File: config.mk
export PLATFORM = asap7
export DESIGN_NAME = vga_pixel_pipe
export DESIGN_NICKNAME = d
export VERILOG_FILES = /design/src/rtl/vga_pixel_pipe.sv
export SDC_FILE = /design/constraint.sdc
export NUM_CORES = 1
export LEC_CHECK = 0
export BUFFER_PORTS_ARGS = -buffer_cell BUFx2_ASAP7_75t_R
export CAP_MARGIN = 20
export CORE_ASPECT_RATIO = 1.75
export CORE_MARGIN = 1
export CORE_UTILIZATION = 50
export CORNER = TC
export CTS_BUF_LIST = BUFx4_ASAP7_75t_R
export CTS_CLUSTER_SIZE = 28
export DETAILED_ROUTE_END_ITERATION = 12
export HOLD_SLACK_MARGIN = 8.0
export PLACE_DENSITY = 0.74
export REMOVE_ABC_BUFFERS = 1
export SKIP_LAST_GASP = 1
export SLEW_MARGIN = 10
export SYNTH_ARGS = -nofsm -noshare
export SYNTH_HDL_FRONTEND = slang
export SYNTH_SLANG_ARGS = --single-unit
File: constraint.sdc
# times in ps, capacitances in fF
create_clock -name clk_25 -period 534 [get_ports clk_25]
set_clock_uncertainty 10 [all_clocks]
set_input_delay 53.4 -clock clk_25 [delete_from_list [all_inputs] [get_ports clk_25]]
set_output_delay 53.4 -clock clk_25 [all_outputs]
set_load 1 [all_outputs]
File: src/rtl/vga_pixel_pipe.sv
// Pixel pipe between the VGA timing generator and the frame ROM: incremental
// address generation, ROM latency compensation, registered DAC outputs.
module vga_pixel_pipe #(
  parameter int H_ACTIVE = 640,
  parameter int V_ACTIVE = 480,
  parameter int ADDR_W   = 19,
  parameter int ROM_LAT  = 1
) (
  input  logic              clk_25,
  input  logic              n_rst,
  input  logic [9:0]        x_coordinate,
  input  logic [9:0]        y_coordinate,
  input  logic              video_on_in,
  input  logic              hsync_in,
  input  logic              vsync_in,
  input  logic              synch_in,
  output logic [ADDR_W-1:0] rom_address,
  input  logic [23:0]       rom_q,
  output logic [7:0]        vga_r,
  output logic [7:0]        vga_g,
  output logic [7:0]        vga_b,
  output logic              hsync_out,
  output logic              vsync_out,
  output logic              blank_n_out,
  output logic              sync_n_out,
  output logic              frame_done
);
  localparam int                D         = ROM_LAT + 2;
  localparam logic [9:0]        X_LIM     = 10'(H_ACTIVE);
  localparam logic [9:0]        Y_LIM     = 10'(V_ACTIVE);
  localparam logic [ADDR_W-1:0] LINE_STEP = ADDR_W'(H_ACTIVE);

  typedef struct packed {
    logic hsync;
    logic vsync;
    logic blank_n;
    logic sync_n;
  } sync_t;

  localparam sync_t SYNC_IDLE = sync_t'(4'b1101);

  logic [ADDR_W-1:0] line_base;
  logic [ADDR_W-1:0] line_next;
  logic [9:0]        prev_y;
  logic              pix_valid;
  logic              pix_last;
  logic [D-1:1]      vld_pipe;
  logic [D-1:1]      last_pipe;
  sync_t [D-1:0]     sync_pipe;
  logic [23:0]       rgb;

  // Row base advances by one line on each new active row; the next-value is
  // used directly so the first pixel of a row already sees the new base.
  always_comb begin
    line_next = line_base;
    if (y_coordinate == '0)
      line_next = '0;
    else if ((y_coordinate != prev_y) && (y_coordinate < Y_LIM))
      line_next = line_base + LINE_STEP;
  end

  assign pix_valid = video_on_in && (x_coordinate < X_LIM) && (y_coordinate < Y_LIM);
  assign pix_last  = pix_valid && (x_coordinate == X_LIM - 10'd1) &&
                     (y_coordinate == Y_LIM - 10'd1);

  always_ff @(posedge clk_25 or negedge n_rst) begin
    if (!n_rst) begin
      line_base   <= '0;
      prev_y      <= '0;
      rom_address <= '0;
    end else begin
      line_base <= line_next;
      prev_y    <= y_coordinate;
      if (pix_valid)
        rom_address <= line_next + ADDR_W'(x_coordinate);
    end
  end

  // Valid/last need D-1 stages to gate the RGB register; sync bits need all D.
  always_ff @(posedge clk_25 or negedge n_rst) begin
    if (!n_rst) begin
      vld_pipe  <= '0;
      last_pipe <= '0;
      sync_pipe <= {D{SYNC_IDLE}};
    end else begin
      vld_pipe  <= {vld_pipe[D-2:1], pix_valid};
      last_pipe <= {last_pipe[D-2:1], pix_last};
      sync_pipe <= {sync_pipe[D-2:0],
                    sync_t'({hsync_in, vsync_in, video_on_in, synch_in})};
    end
  end

  always_ff @(posedge clk_25 or negedge n_rst) begin
    if (!n_rst) begin
      rgb        <= '0;
      frame_done <= 1'b0;
    end else begin
      rgb        <= vld_pipe[D-1] ? rom_q : 24'h0;
      frame_done <= last_pipe[D-1];
    end
  end

  assign {vga_r, vga_g, vga_b} = rgb;
  assign hsync_out   = sync_pipe[D-1].hsync;
  assign vsync_out   = sync_pipe[D-1].vsync;
  assign blank_n_out = sync_pipe[D-1].blank_n;
  assign sync_n_out  = sync_pipe[D-1].sync_n;

endmodule

After elaboration in Yosys (flattened, before gate mapping)
Index checks and enable logic that the tools add are counted.
{ "word_totals": {"reg_bits": 89, "latchBits": 0, "ram_bits": 0, "romBits": 0, "output_inout_bits": 48, "mem_count": 0} }
{ "classes": {"addsub": 2, "mul": 0, "div": 0, "n_lt_le_gt_ge": 2, "n_eq_ne": 3, "n_shift": 0, "muxes": 3, "n_bitwise": 0, "reduce_logical": 6} }
{ "ops": {"columns": ["cell", "n"], "rows": [
  ["two-way mux 19 bit", 2],
  ["two-way mux 24 bit", 1],
  ["adder 19 x 10 -> 19 bit", 1],
  ["adder 19 x 10 -> 19 bit, second input constant", 1],
  ["equality test 10 bit, second input constant", 1],
  ["equality test 10 x 9 -> 1 bit, second input constant", 1],
  ["logical NOT 10 bit", 1],
  ["less-than comparator 10 bit, second input constant", 1],
  ["less-than comparator 10 x 9 -> 1 bit, second input constant", 1],
  ["!= test 10 bit", 1],
  ["logical AND 1 bit", 5]
]} }

Logic depth before layout (Yosys ltp)
Gate-level depths: netlist of run 1.
{ "logic_depth": {"ltp_word": 5, "mapped_depth": 11} }

Worst setup path before layout of run 1
No wires, ideal clock.
{ "synth_timing": {"kind": "register to register", "startpoint": "reg prev_y[9]", "endpoint": "reg rom_address[16]", "arrival_ps": 374.0, "required_ps": 505.0, "setup_slack_ps": 130.9, "stages_incl_launch_ff": 12, "n_path_buf": 1, "path_cell_list": "DFFASRHQNx1 XOR2x2 AND4x1 AND3x4 OR3x1 AND3x1 BUFx6f XNOR2x2 AOI211x1 OA211x2 AND4x1 OA31x2"} }
{ "synth_between": {"elab_chain_cells": 5} }
{ "synth_lines": {"columns": ["item", "line_no", "text"], "rows": [
  ["from (decl)", "44", "logic [9:0] prev_y;"],
  ["from (signal assigned)", "73", "prev_y <= y_coordinate;"],
  ["!= test 10 bit", "58", "else if ((y_coordinate != prev_y) && (y_coordinate < Y_LIM))"],
  ["logical AND 1 bit", "58", null],
  ["two-way mux 19 bit", "58", null],
  ["two-way mux 19 bit", "56", "if (y_coordinate == '0)"],
  ["via line_next[9]", "43", "logic [ADDR_W-1:0] line_next;"],
  ["adder 19 x 10 -> 19 bit", "75", "rom_address <= line_next + ADDR_W'(x_coordinate);"],
  ["to (signal assigned)", "75", null],
  ["to (decl)", "17", "output logic [ADDR_W-1:0] rom_address,"]
]} }
The timed path passes the listed nets, and every way through them passes these cells.
A chain may end at the register's enable or synchronous reset.

Worst setup path after layout of run 1
{ "layout_timing": {"startpoint": "reg prev_y[7]", "endpoint": "reg rom_address[16]"} }
{ "layout_between": {"elab_chain_cells": 5} }
{ "layout_lines": {"columns": ["item", "line_no"], "rows": [
  ["!= test 10 bit", "58"],
  ["logical AND 1 bit", "58"],
  ["two-way mux 19 bit", "58"],
  ["two-way mux 19 bit", "56"],
  ["adder 19 x 10 -> 19 bit", "75"]
]} }
Every way passes these cells.

==> results.md, run 1 <==
* Status: finished clean
* Setup_tns at 0 ps
* Core Util, Final at 67.27%
* # diodes at 0
* Skew-Pair Late Insertion Delay at approximately 66 ps
* Fillers at 631
* Syn Area/Cell at 0.1561 um^2
* Clk network pwr share at between 20% and 30%
* Power per cell area at 6148 nW/um^2
* Clk sinks at 89
* Global-route wire length before repair at 2003 um
* Worst min path class: in2reg
* Sequential share of the synthesized area at 51.71%
* Max FO, Critical Path at 6
* CP Launch Type: register
* GRT Total Usage at 8.581%
* Simple-Gate Fraction of Synth Area at between 15 and 20%
* Slew Limit Fails at 0
* Synth cell types at 38
* Total routed wirelength at 1265 um
* Commonest non-fill, non-tap cell in the layout: BUFx2
* Worst-path cell chain: XOR2x2 -> AND4x2 -> AND3x4 -> OR3x1 -> AND3x1 -> XNOR2x2 -> AOI211x1 -> OA211x2 -> AND4x1 -> OA31x2
* CP required at 572 ps
* Area after DPL at just under 80 um^2
* Vias in the first global route at 4421
* Slowest cell on the critical path: DFFASRHQNx1
* Pre-CTS WS at 64.27 ps
* Placer Congestion at 0.5380
* Cells after synthesis at approximately 420
* Grt ovf at 0
* Reg area at roughly 34 um^2
* Via density at 5.670
* Ratio of cells with drive above 1 in the final layout at 46.29%
* Die H at 17.11 um
* Post-synthesis cell area at 65.25 um^2
* I/O Pins at 98
* Slew headroom at 39.03%
* Clk buf depth at 2
* Total Nets Final at 732
* PortBufs at 97
* CP Capture Type: register
* Detailed router's first-iteration violation count at 117
* PnR worst setup slack at about 110 ps
* Post-route DRC violation count at 0
* Worst-Margin Slew at 195.1 ps
* Die area at 182.0 um^2
* Area of the multi-input gates at 26.43 um^2
* Worst vdd ir at 0.001942 V
* CTS clk-pin slew, worst paths at 27 ps
* Post-synthesis xor/xnor area fraction at 9.341%
* Largest net degree at the start of global routing at 57
* Sw frac at 37.11%
* Synth Warn # at 1
* Die X-Extent at 10.64 um
* Critical path's top delay family: simple AND/OR/NAND/NOR gates
* DP Wirelength at 952.3 um
* Period utilization at 80.21%
* Core ar. at 127.5 um^2
* Combinational family with the most area after synthesis: simple AND/OR/NAND/NOR gates
* Most frequent cells in the layout: BUFx2 (175), DFFASRHQNx1 (89), TIEHIx1 (89), INVx1 (84), AND2x2 (41)
* Final worst path period need at roughly 430 ps
* CTS root buffer: BUFx4
* Combinational power share at 38.6%
* Psw at between 150 and 200 uW
* Area delta synth->final at 31.46%
* Seq cells post-synth at 89
* Post-Place Cells at 702
* CP peak stage delay at 65 ps
* Non-filler cells, final at ~800
* Post-synthesis compound-gate area fraction at 11.64%
* Design Area, Final at 85.77 um^2
* H-Tree Depth at 3
* Final hold viol count at 0
* Reg power frac at 41.3%
* Antenna viol nets, final at 0
* Critical path arrival at 466 ps
* Routed len/inst at 1.587 um
* First-pass DRT Iterations at 3
* Vias at around 4500
* CTS Buf Count at 9
* Fmax at 2.335 GHz
* Buf/Inv on CP at 0
* Internal at 331.6 uW
* Leak pwr at 0.05684 uW
* Std cell rows at 55
* Max Cap Violations at 0
* Starting Density at between 50% and 60%
* Final setup vio count at 0
* RSZ-0062 raised after global routing: false
* CTS tree: done
* WS Path Type: reg2reg
* Post-synthesis adder-cell area fraction at 1.207%
logic make-up after synthesis:
logic type / count (synthesis)
compound gates: 58
xor+xnor: 38
fa+ha+maj: 6
buf+inv: 100
flops: 89
other cells: 1
simple gates: 126
cell usage after synthesis, drive strengths merged:
cell type / number / area share (%)
BUF: 14 / 1.9
AOI221: 1 / 0.31
AND3: 10 / 1.5
AO221: 1 / 0.22
OR3: 15 / 2.0
AOI211: 6 / 1.6
AO31: 1 / 0.36
OA21: 18 / 2.8
OA31: 5 / 1.7
OR4: 9 / 1.4
OR2: 2 / 0.27
AND2: 41 / 5.5
AO211: 2 / 0.72
NAND3: 2 / 0.49
MAJ: 6 / 1.2
TIEHI: 1 / 0.067
OR5: 1 / 0.18
NOR2: 6 / 0.80
AO32: 3 / 0.56
AOI22: 1 / 0.22
AND4: 12 / 1.9
XNOR2: 20 / 4.9
AO21: 10 / 1.4
XOR2: 18 / 4.4
AND5: 1 / 0.18
NOR3: 4 / 0.98
OAI21: 3 / 0.54
INV: 86 / 5.8
AOI21: 3 / 0.54
DFFASRHQN: 89 / 52
NAND2: 23 / 3.1
OA211: 4 / 0.72
metrics by stage:
step / hold WS [ps] / power (uW)
2_1_floorplan: 16.73 / 366.7
3_3_place_gp: 36.64 / 413.4
3_5_place_dp: 37.74 / 416.7
4_1_cts: 8.134 / 527.3
5_1_grt: 7.694 / 547.1
6_report: 12.50 / 527.3
worst register-to-register path: cells and delay by family (launching register included):
family           cells  stage delay, ps
AND/OR/NAND/NOR      5             169
XOR/XNOR             2              84
AO/OA/AOI/OAI        3              84
flip-flops           1              65
metal layers:
metal | track usage [%] | vias up | wire, um
M1 | - | 1767 | -
M2 | 15.26 | 2469 | 379
M3 | 19.94 | 233 | 729
M4 | 3.291 | 50 | 105
M5 | 2.968 | 0 | 51
M6 | 0 | 0 | 0
M7 | 0 | - | 0
timing repair:
action                    in CTS  in global routing
setup buffers                  0                  0
resized for setup              0                  0
hold buffers                  57                 22
hold endpoints to repair      60                 22
registers in the layout, indices dropped and copies added (netlist names):
signal	count
line_base	19
vsync_out	1
rom_address	19
prev_y	10
hsync_out	1
rgb	24
sync_pipe	8
last_pipe	2
vld_pipe	2
frame_done	1
sync_n_out	1
blank_n_out	1
power by group through the flow:
stage / Clock, uW / Combinational (uW) / Sequential [uW]
after floorplan: 0 / 149 / 218
after global placement: 0 / 191 / 222
after detailed placement: 0 / 194 / 222
after CTS: 108 / 202 / 218
after global routing: 113 / 214 / 219
final: 106 / 204 / 218
final cells by class:
type,count,area share [%]
Tap cell,110,3.740
Inverter,86,4.420
Sequential cell,89,39.33
Clock inverter,7,0.6629
Clock buffer,9,1.071
Timing Repair Buffer,179,15.42
Multi-Input combinational cell,228,30.82
Tie cell,89,4.539
worst paths after layout:
kind / to / slack, ps / from / depth (start not counted)
max reg2reg: rom_address[16]$_DFFE_PN0P_ / 106 / prev_y[7]$_DFF_PN0_ / 10
max in group asynchronous: rgb[22]$_DFF_PN0_ / 372 / n_rst / 3
min: rgb[17]$_DFF_PN0_ / 12 / rom_q[17] / 3
min reg2reg: frame_done$_DFF_PN0_ / 33 / last_pipe[2]$_DFF_PN0_ / 1
max: rom_address[16]$_DFFE_PN0P_ / 106 / prev_y[7]$_DFF_PN0_ / 10
min in group asynchronous: prev_y[0]$_DFF_PN0_ / 16 / n_rst / 2
(Power assumes the default switching activity.)
==> inputs of run 2 (changes only) <==
ABC_AREA = 1   (was not set)
clock period = 414 ps   (was 534 ps; I/O delays follow)
==> run 2 against run 1 <==
Effect of this change:
- the flow now finishes with violations (negative hold slack, negative setup slack)
- sequential share of layout area down 6.1 points
- area after synthesis up 11%
- clock power up 44%
- critical endpoint is now rom_address[13]$_DFFE_PN0P_
- via count up 16%
- largest power group is now combinational logic
- wire length up 13%
- synthesized cell count up 28%
- non-clock buffer count up 85
==> results.md, run 2 <==
* CP Capture Type: register
* Skew-Pair Late Insertion Delay at 67 ps (about the same)
* Largest net degree at the start of global routing at 67 (+18%)
* Wire length on M4 at 94 um (-10%)
* Final setup vio count at 4 (+4)
* Area of the multi-input gates at 31.89 um^2 (+21%)
* R2R setup slack at -4 ps (-110 ps)
* Power per cell area at 8319 nW/um^2 (+35%)
* Reg2reg path depth at 16 (+6)
* CTS clk-pin slew, worst paths at 31 ps (+5 ps)
* CP Launch Type: register
* Share of the synthesized area in the top cell type at 46.66% (-5.0 points)
* Worst-Margin Slew at 266.0 ps (+70.87 ps)
* Worst r2r src: prev_y[0]$_DFF_PN0_
* Leak pwr at 0.06929 uW (+22%)
* Worst vdd ir at 0.003203 V (+65%)
* M2 wire length at 444 um (+17%)
* Post-synthesis xor/xnor area fraction at 8.933% (-0.41 points)
* Clk buf depth at 2 (unchanged)
* First-pass DRT Iterations at 3 (unchanged)
* Post-synth top cells: INVx1 (143), DFFASRHQNx1 (89), NOR2x1 (86)
* Final worst path period need at 418.1 ps (-10.24 ps)
* Post-synthesis cell area at 72.30 um^2 (+11%)
* End of the worst register-to-register path: rom_address[13]$_DFFE_PN0P_
* Area delta synth->final at 40.59%
* DP Wirelength at 1088 um (+14%)
* Failing checks: negative hold slack, negative setup slack
* Post-synth top flop: DFFASRHQNx1
* Crit path depth at 16 (+6)
* Grt ovf at 0 (unchanged)
* Largest register FFs at 24 (unchanged)
* Top flop regs: rgb x24, line_base x19, rom_address x19
* Fillers at 708 (+12%)
* Worst-path cell chain: BUFx3 -> XNOR2x2 -> NOR2x1 -> NAND2x1 -> NOR2x1 -> AOI21x1 -> BUFx3 -> NOR2x1 -> NOR2x1 -> XOR2x2 -> NOR3x1 -> NAND2x1 -> AOI21x1 -> NAND2x1 -> AOI21x1 -> NOR2x1
* CP peak stage delay at 68 ps (+3 ps)
* Fraction of registers with async set/reset at 100.0% (unchanged)
* GRT Total Usage at 9.120% (+0.54 points)
* Seq cells post-synth at 89 (unchanged)
* Status: finished with violations
* Most flop-heavy register: rgb
* DR WL M3 at 841 um (+15%)
* Most common cell on crit path: NOR2x1
* Detailed router's first-iteration violation count at 61 (-48%)
* Std cell rows at 58 (+5.5%)
* Post-synthesis adder-cell area fraction at 0.1815% (-1.0 points)
* Synth cell types at 31 (-18%)
* Most frequent cells in the layout: BUFx2 (198), INVx1 (140), DFFASRHQNx1 (89), TIEHIx1 (89), NOR2x1 (84)
* Final hold viol count at 9 (+9)
* Critical path's top delay family: simple AND/OR/NAND/NOR gates
* Ratio of cells with drive above 1 in the final layout at 38.27% (-8.0 points)
* Synth Warn # at 1 (unchanged)
* Post-synthesis compound-gate area fraction at 12.70% (+1.1 points)
* Commonest non-fill, non-tap cell in the layout: BUFx2
* RSZ-0062 raised after global routing: true
* Core ar. at 141.2 um^2 (+11%)
* Die area at 198.6 um^2 (+9.1%)
* Slew headroom at 16.88% (-22 points)
* Global-route wire length before repair at 2367 um (+18%)
* Vias in the first global route at 5455 (+23%)
* CP startpoint: prev_y[0]$_DFF_PN0_
* Syn Area/Cell at 0.1357 um^2 (-13%)
* Worst setup path endpoint: rom_address[13]$_DFFE_PN0P_
* H-Tree Depth at 3 (unchanged)
* Core Util, Final at 71.98% (+4.7 points)
* Hold slack at -5.382 ps (-17.88 ps)
* I/O Pins at 98 (unchanged)
* Antenna viol nets, final at 0 (unchanged)
* Buf/Inv on CP at 2 (+2)
* Vias at 5249 (+16%)
* Total routed wirelength at 1426 um (+13%)
* Highest metal used: M5
* Clk sinks at 89 (unchanged)
* Placer Congestion at 0.5457 (+1.4%)
* Most frequent cell after synthesis: INVx1
* PnR worst setup slack at -4.106 ps (-109.8 ps)
* Slew Limit Fails at 0 (unchanged)
* Combinational family with the most area after synthesis: simple AND/OR/NAND/NOR gates
* Via density at 5.213 (-8.1%)
* Fmax at 2.392 GHz (+2.4%)
* Sequential share of the synthesized area at 46.66% (-5.0 points)
* Worst min path class: in2async
* CTS root buffer: BUFx4
* CTS tree: done
* Routed len/inst at 1.416 um (-11%)
* Simple-Gate Fraction of Synth Area at 21.78% (+3.5 points)
* # diodes at 0 (unchanged)
* Most area-consuming cells after synthesis: DFFASRHQNx1 (47%), NOR2x1 (10%), INVx1 (8.7%), XOR2x2 (5.8%), NAND2x1 (5.6%)
* CP required at 452 ps (-120 ps)
* Post-route DRC violation count at 0 (unchanged)
* Slowest cell on the critical path: DFFASRHQNx1
* Critical path arrival at 456 ps (-10 ps)
* Starting Density at 51.20% (about the same)
* WS Path Type: reg2reg
* PortBufs at 97 (unchanged)
* Die H at 17.91 um (+4.7%)
* Post-synth top area cell: DFFASRHQNx1
* Cells after synthesis at 533 (+28%)
* Die X-Extent at 11.09 um (+4.3%)
* CTS Buf Count at 9 (unchanged)
* Max Cap Violations at 0 (unchanged)
* Total Nets Final at 936 (+28%)
* Period utilization at 101.0% (+21 points)
* Max FO, Critical Path at 3 (-3)
* Reg area at 33.74 um^2 (unchanged)
-- run 2: cell types whose count changed after synthesis, moves of 14 or more --
cell / delta
OA21x2: -14
NOR2x1: +80
OR3x1: -14
INVx1: +59
OAI21x1: +29
NAND2x1: +23
AND2x2: -36
AOI21x1: +23
-- run 2: logic make-up (layout without fill, tap and decap cells) --
kind of cell               Yosys count  count (layout)
adders and majority gates            1               1
AOI/OAI and AO/OA                   81              81
buffers and inverters              153             423
and+or+nand+nor                    168             168
xor gates and xnor gates            40              40
DFF                                 89              89
other                                1              89
-- run 2: worst min path at each step --
stage	start	endpoint	slack (ps)
after detailed placement	hsync_in	sync_pipe[3]$_DFF_PN1_	37
after floorplan	n_rst	hsync_out$_DFF_PN1_	5
after global placement	vld_pipe[1]$_DFF_PN0_	vld_pipe[2]$_DFF_PN0_	37
after global routing	rom_q[13]	rgb[13]$_DFF_PN0_	8
after CTS	rom_q[10]	rgb[10]$_DFF_PN0_	8
final	n_rst	sync_pipe[5]$_DFF_PN0_	-5
-- run 2: what timing repair did --
item,4_1_cts,5_1_grt
hold buffers,93,9
pin swaps,6,19
hold endpoints to repair,76,8
endpoints found under the setup margin,6,11
resized for setup,4,6
setup buffers,4,11
-- run 2: cell type report --
type                    instances  area share (%)
flip-flops and latches         89           33.19
multi-input cells             290           31.37
repair buffers                264           19.99
inverters                     143           6.196
tie cells                      89           3.830
well taps                     116           3.328
clock inverters                 7           1.190
clock buffers                   9          0.9036
-- run 2: report_power, final --
group	switching [uW]	total (uW)	internal (uW)
registers	30.3	278	247
logic	217	415	198
clock network	102	153	51.4
total	349	846	496
-- run 2: metal layers --
layer	GRT usage, %	up-vias
M5	2.665	0
M4	2.361	46
M7	0	-
M1	-	2185
M2	16.09	2814
M6	0	0
M3	22.53	204
-- run 2: stage by stage --
| step | area (um^2) | TNS (ps) | cells | setup WS (ps) | total power, uW |
|---|---|---|---|---|---|
| after floorplan | 75.41 | -186.2 | 611 | -32.20 | 553.4 |
| after global placement | 90.37 | 0 | 874 | 0.1440 | 649.5 |
| after detailed placement | 90.37 | -13.41 | 874 | -5.734 | 654.0 |
| after CTS | 99.73 | -5.210 | 987 | -2.966 | 821.5 |
| after global routing | 101.7 | -112.8 | 1007 | -14.67 | 876.6 |
| final | 101.7 | -7.051 | 1007 | -4.106 | 845.6 |
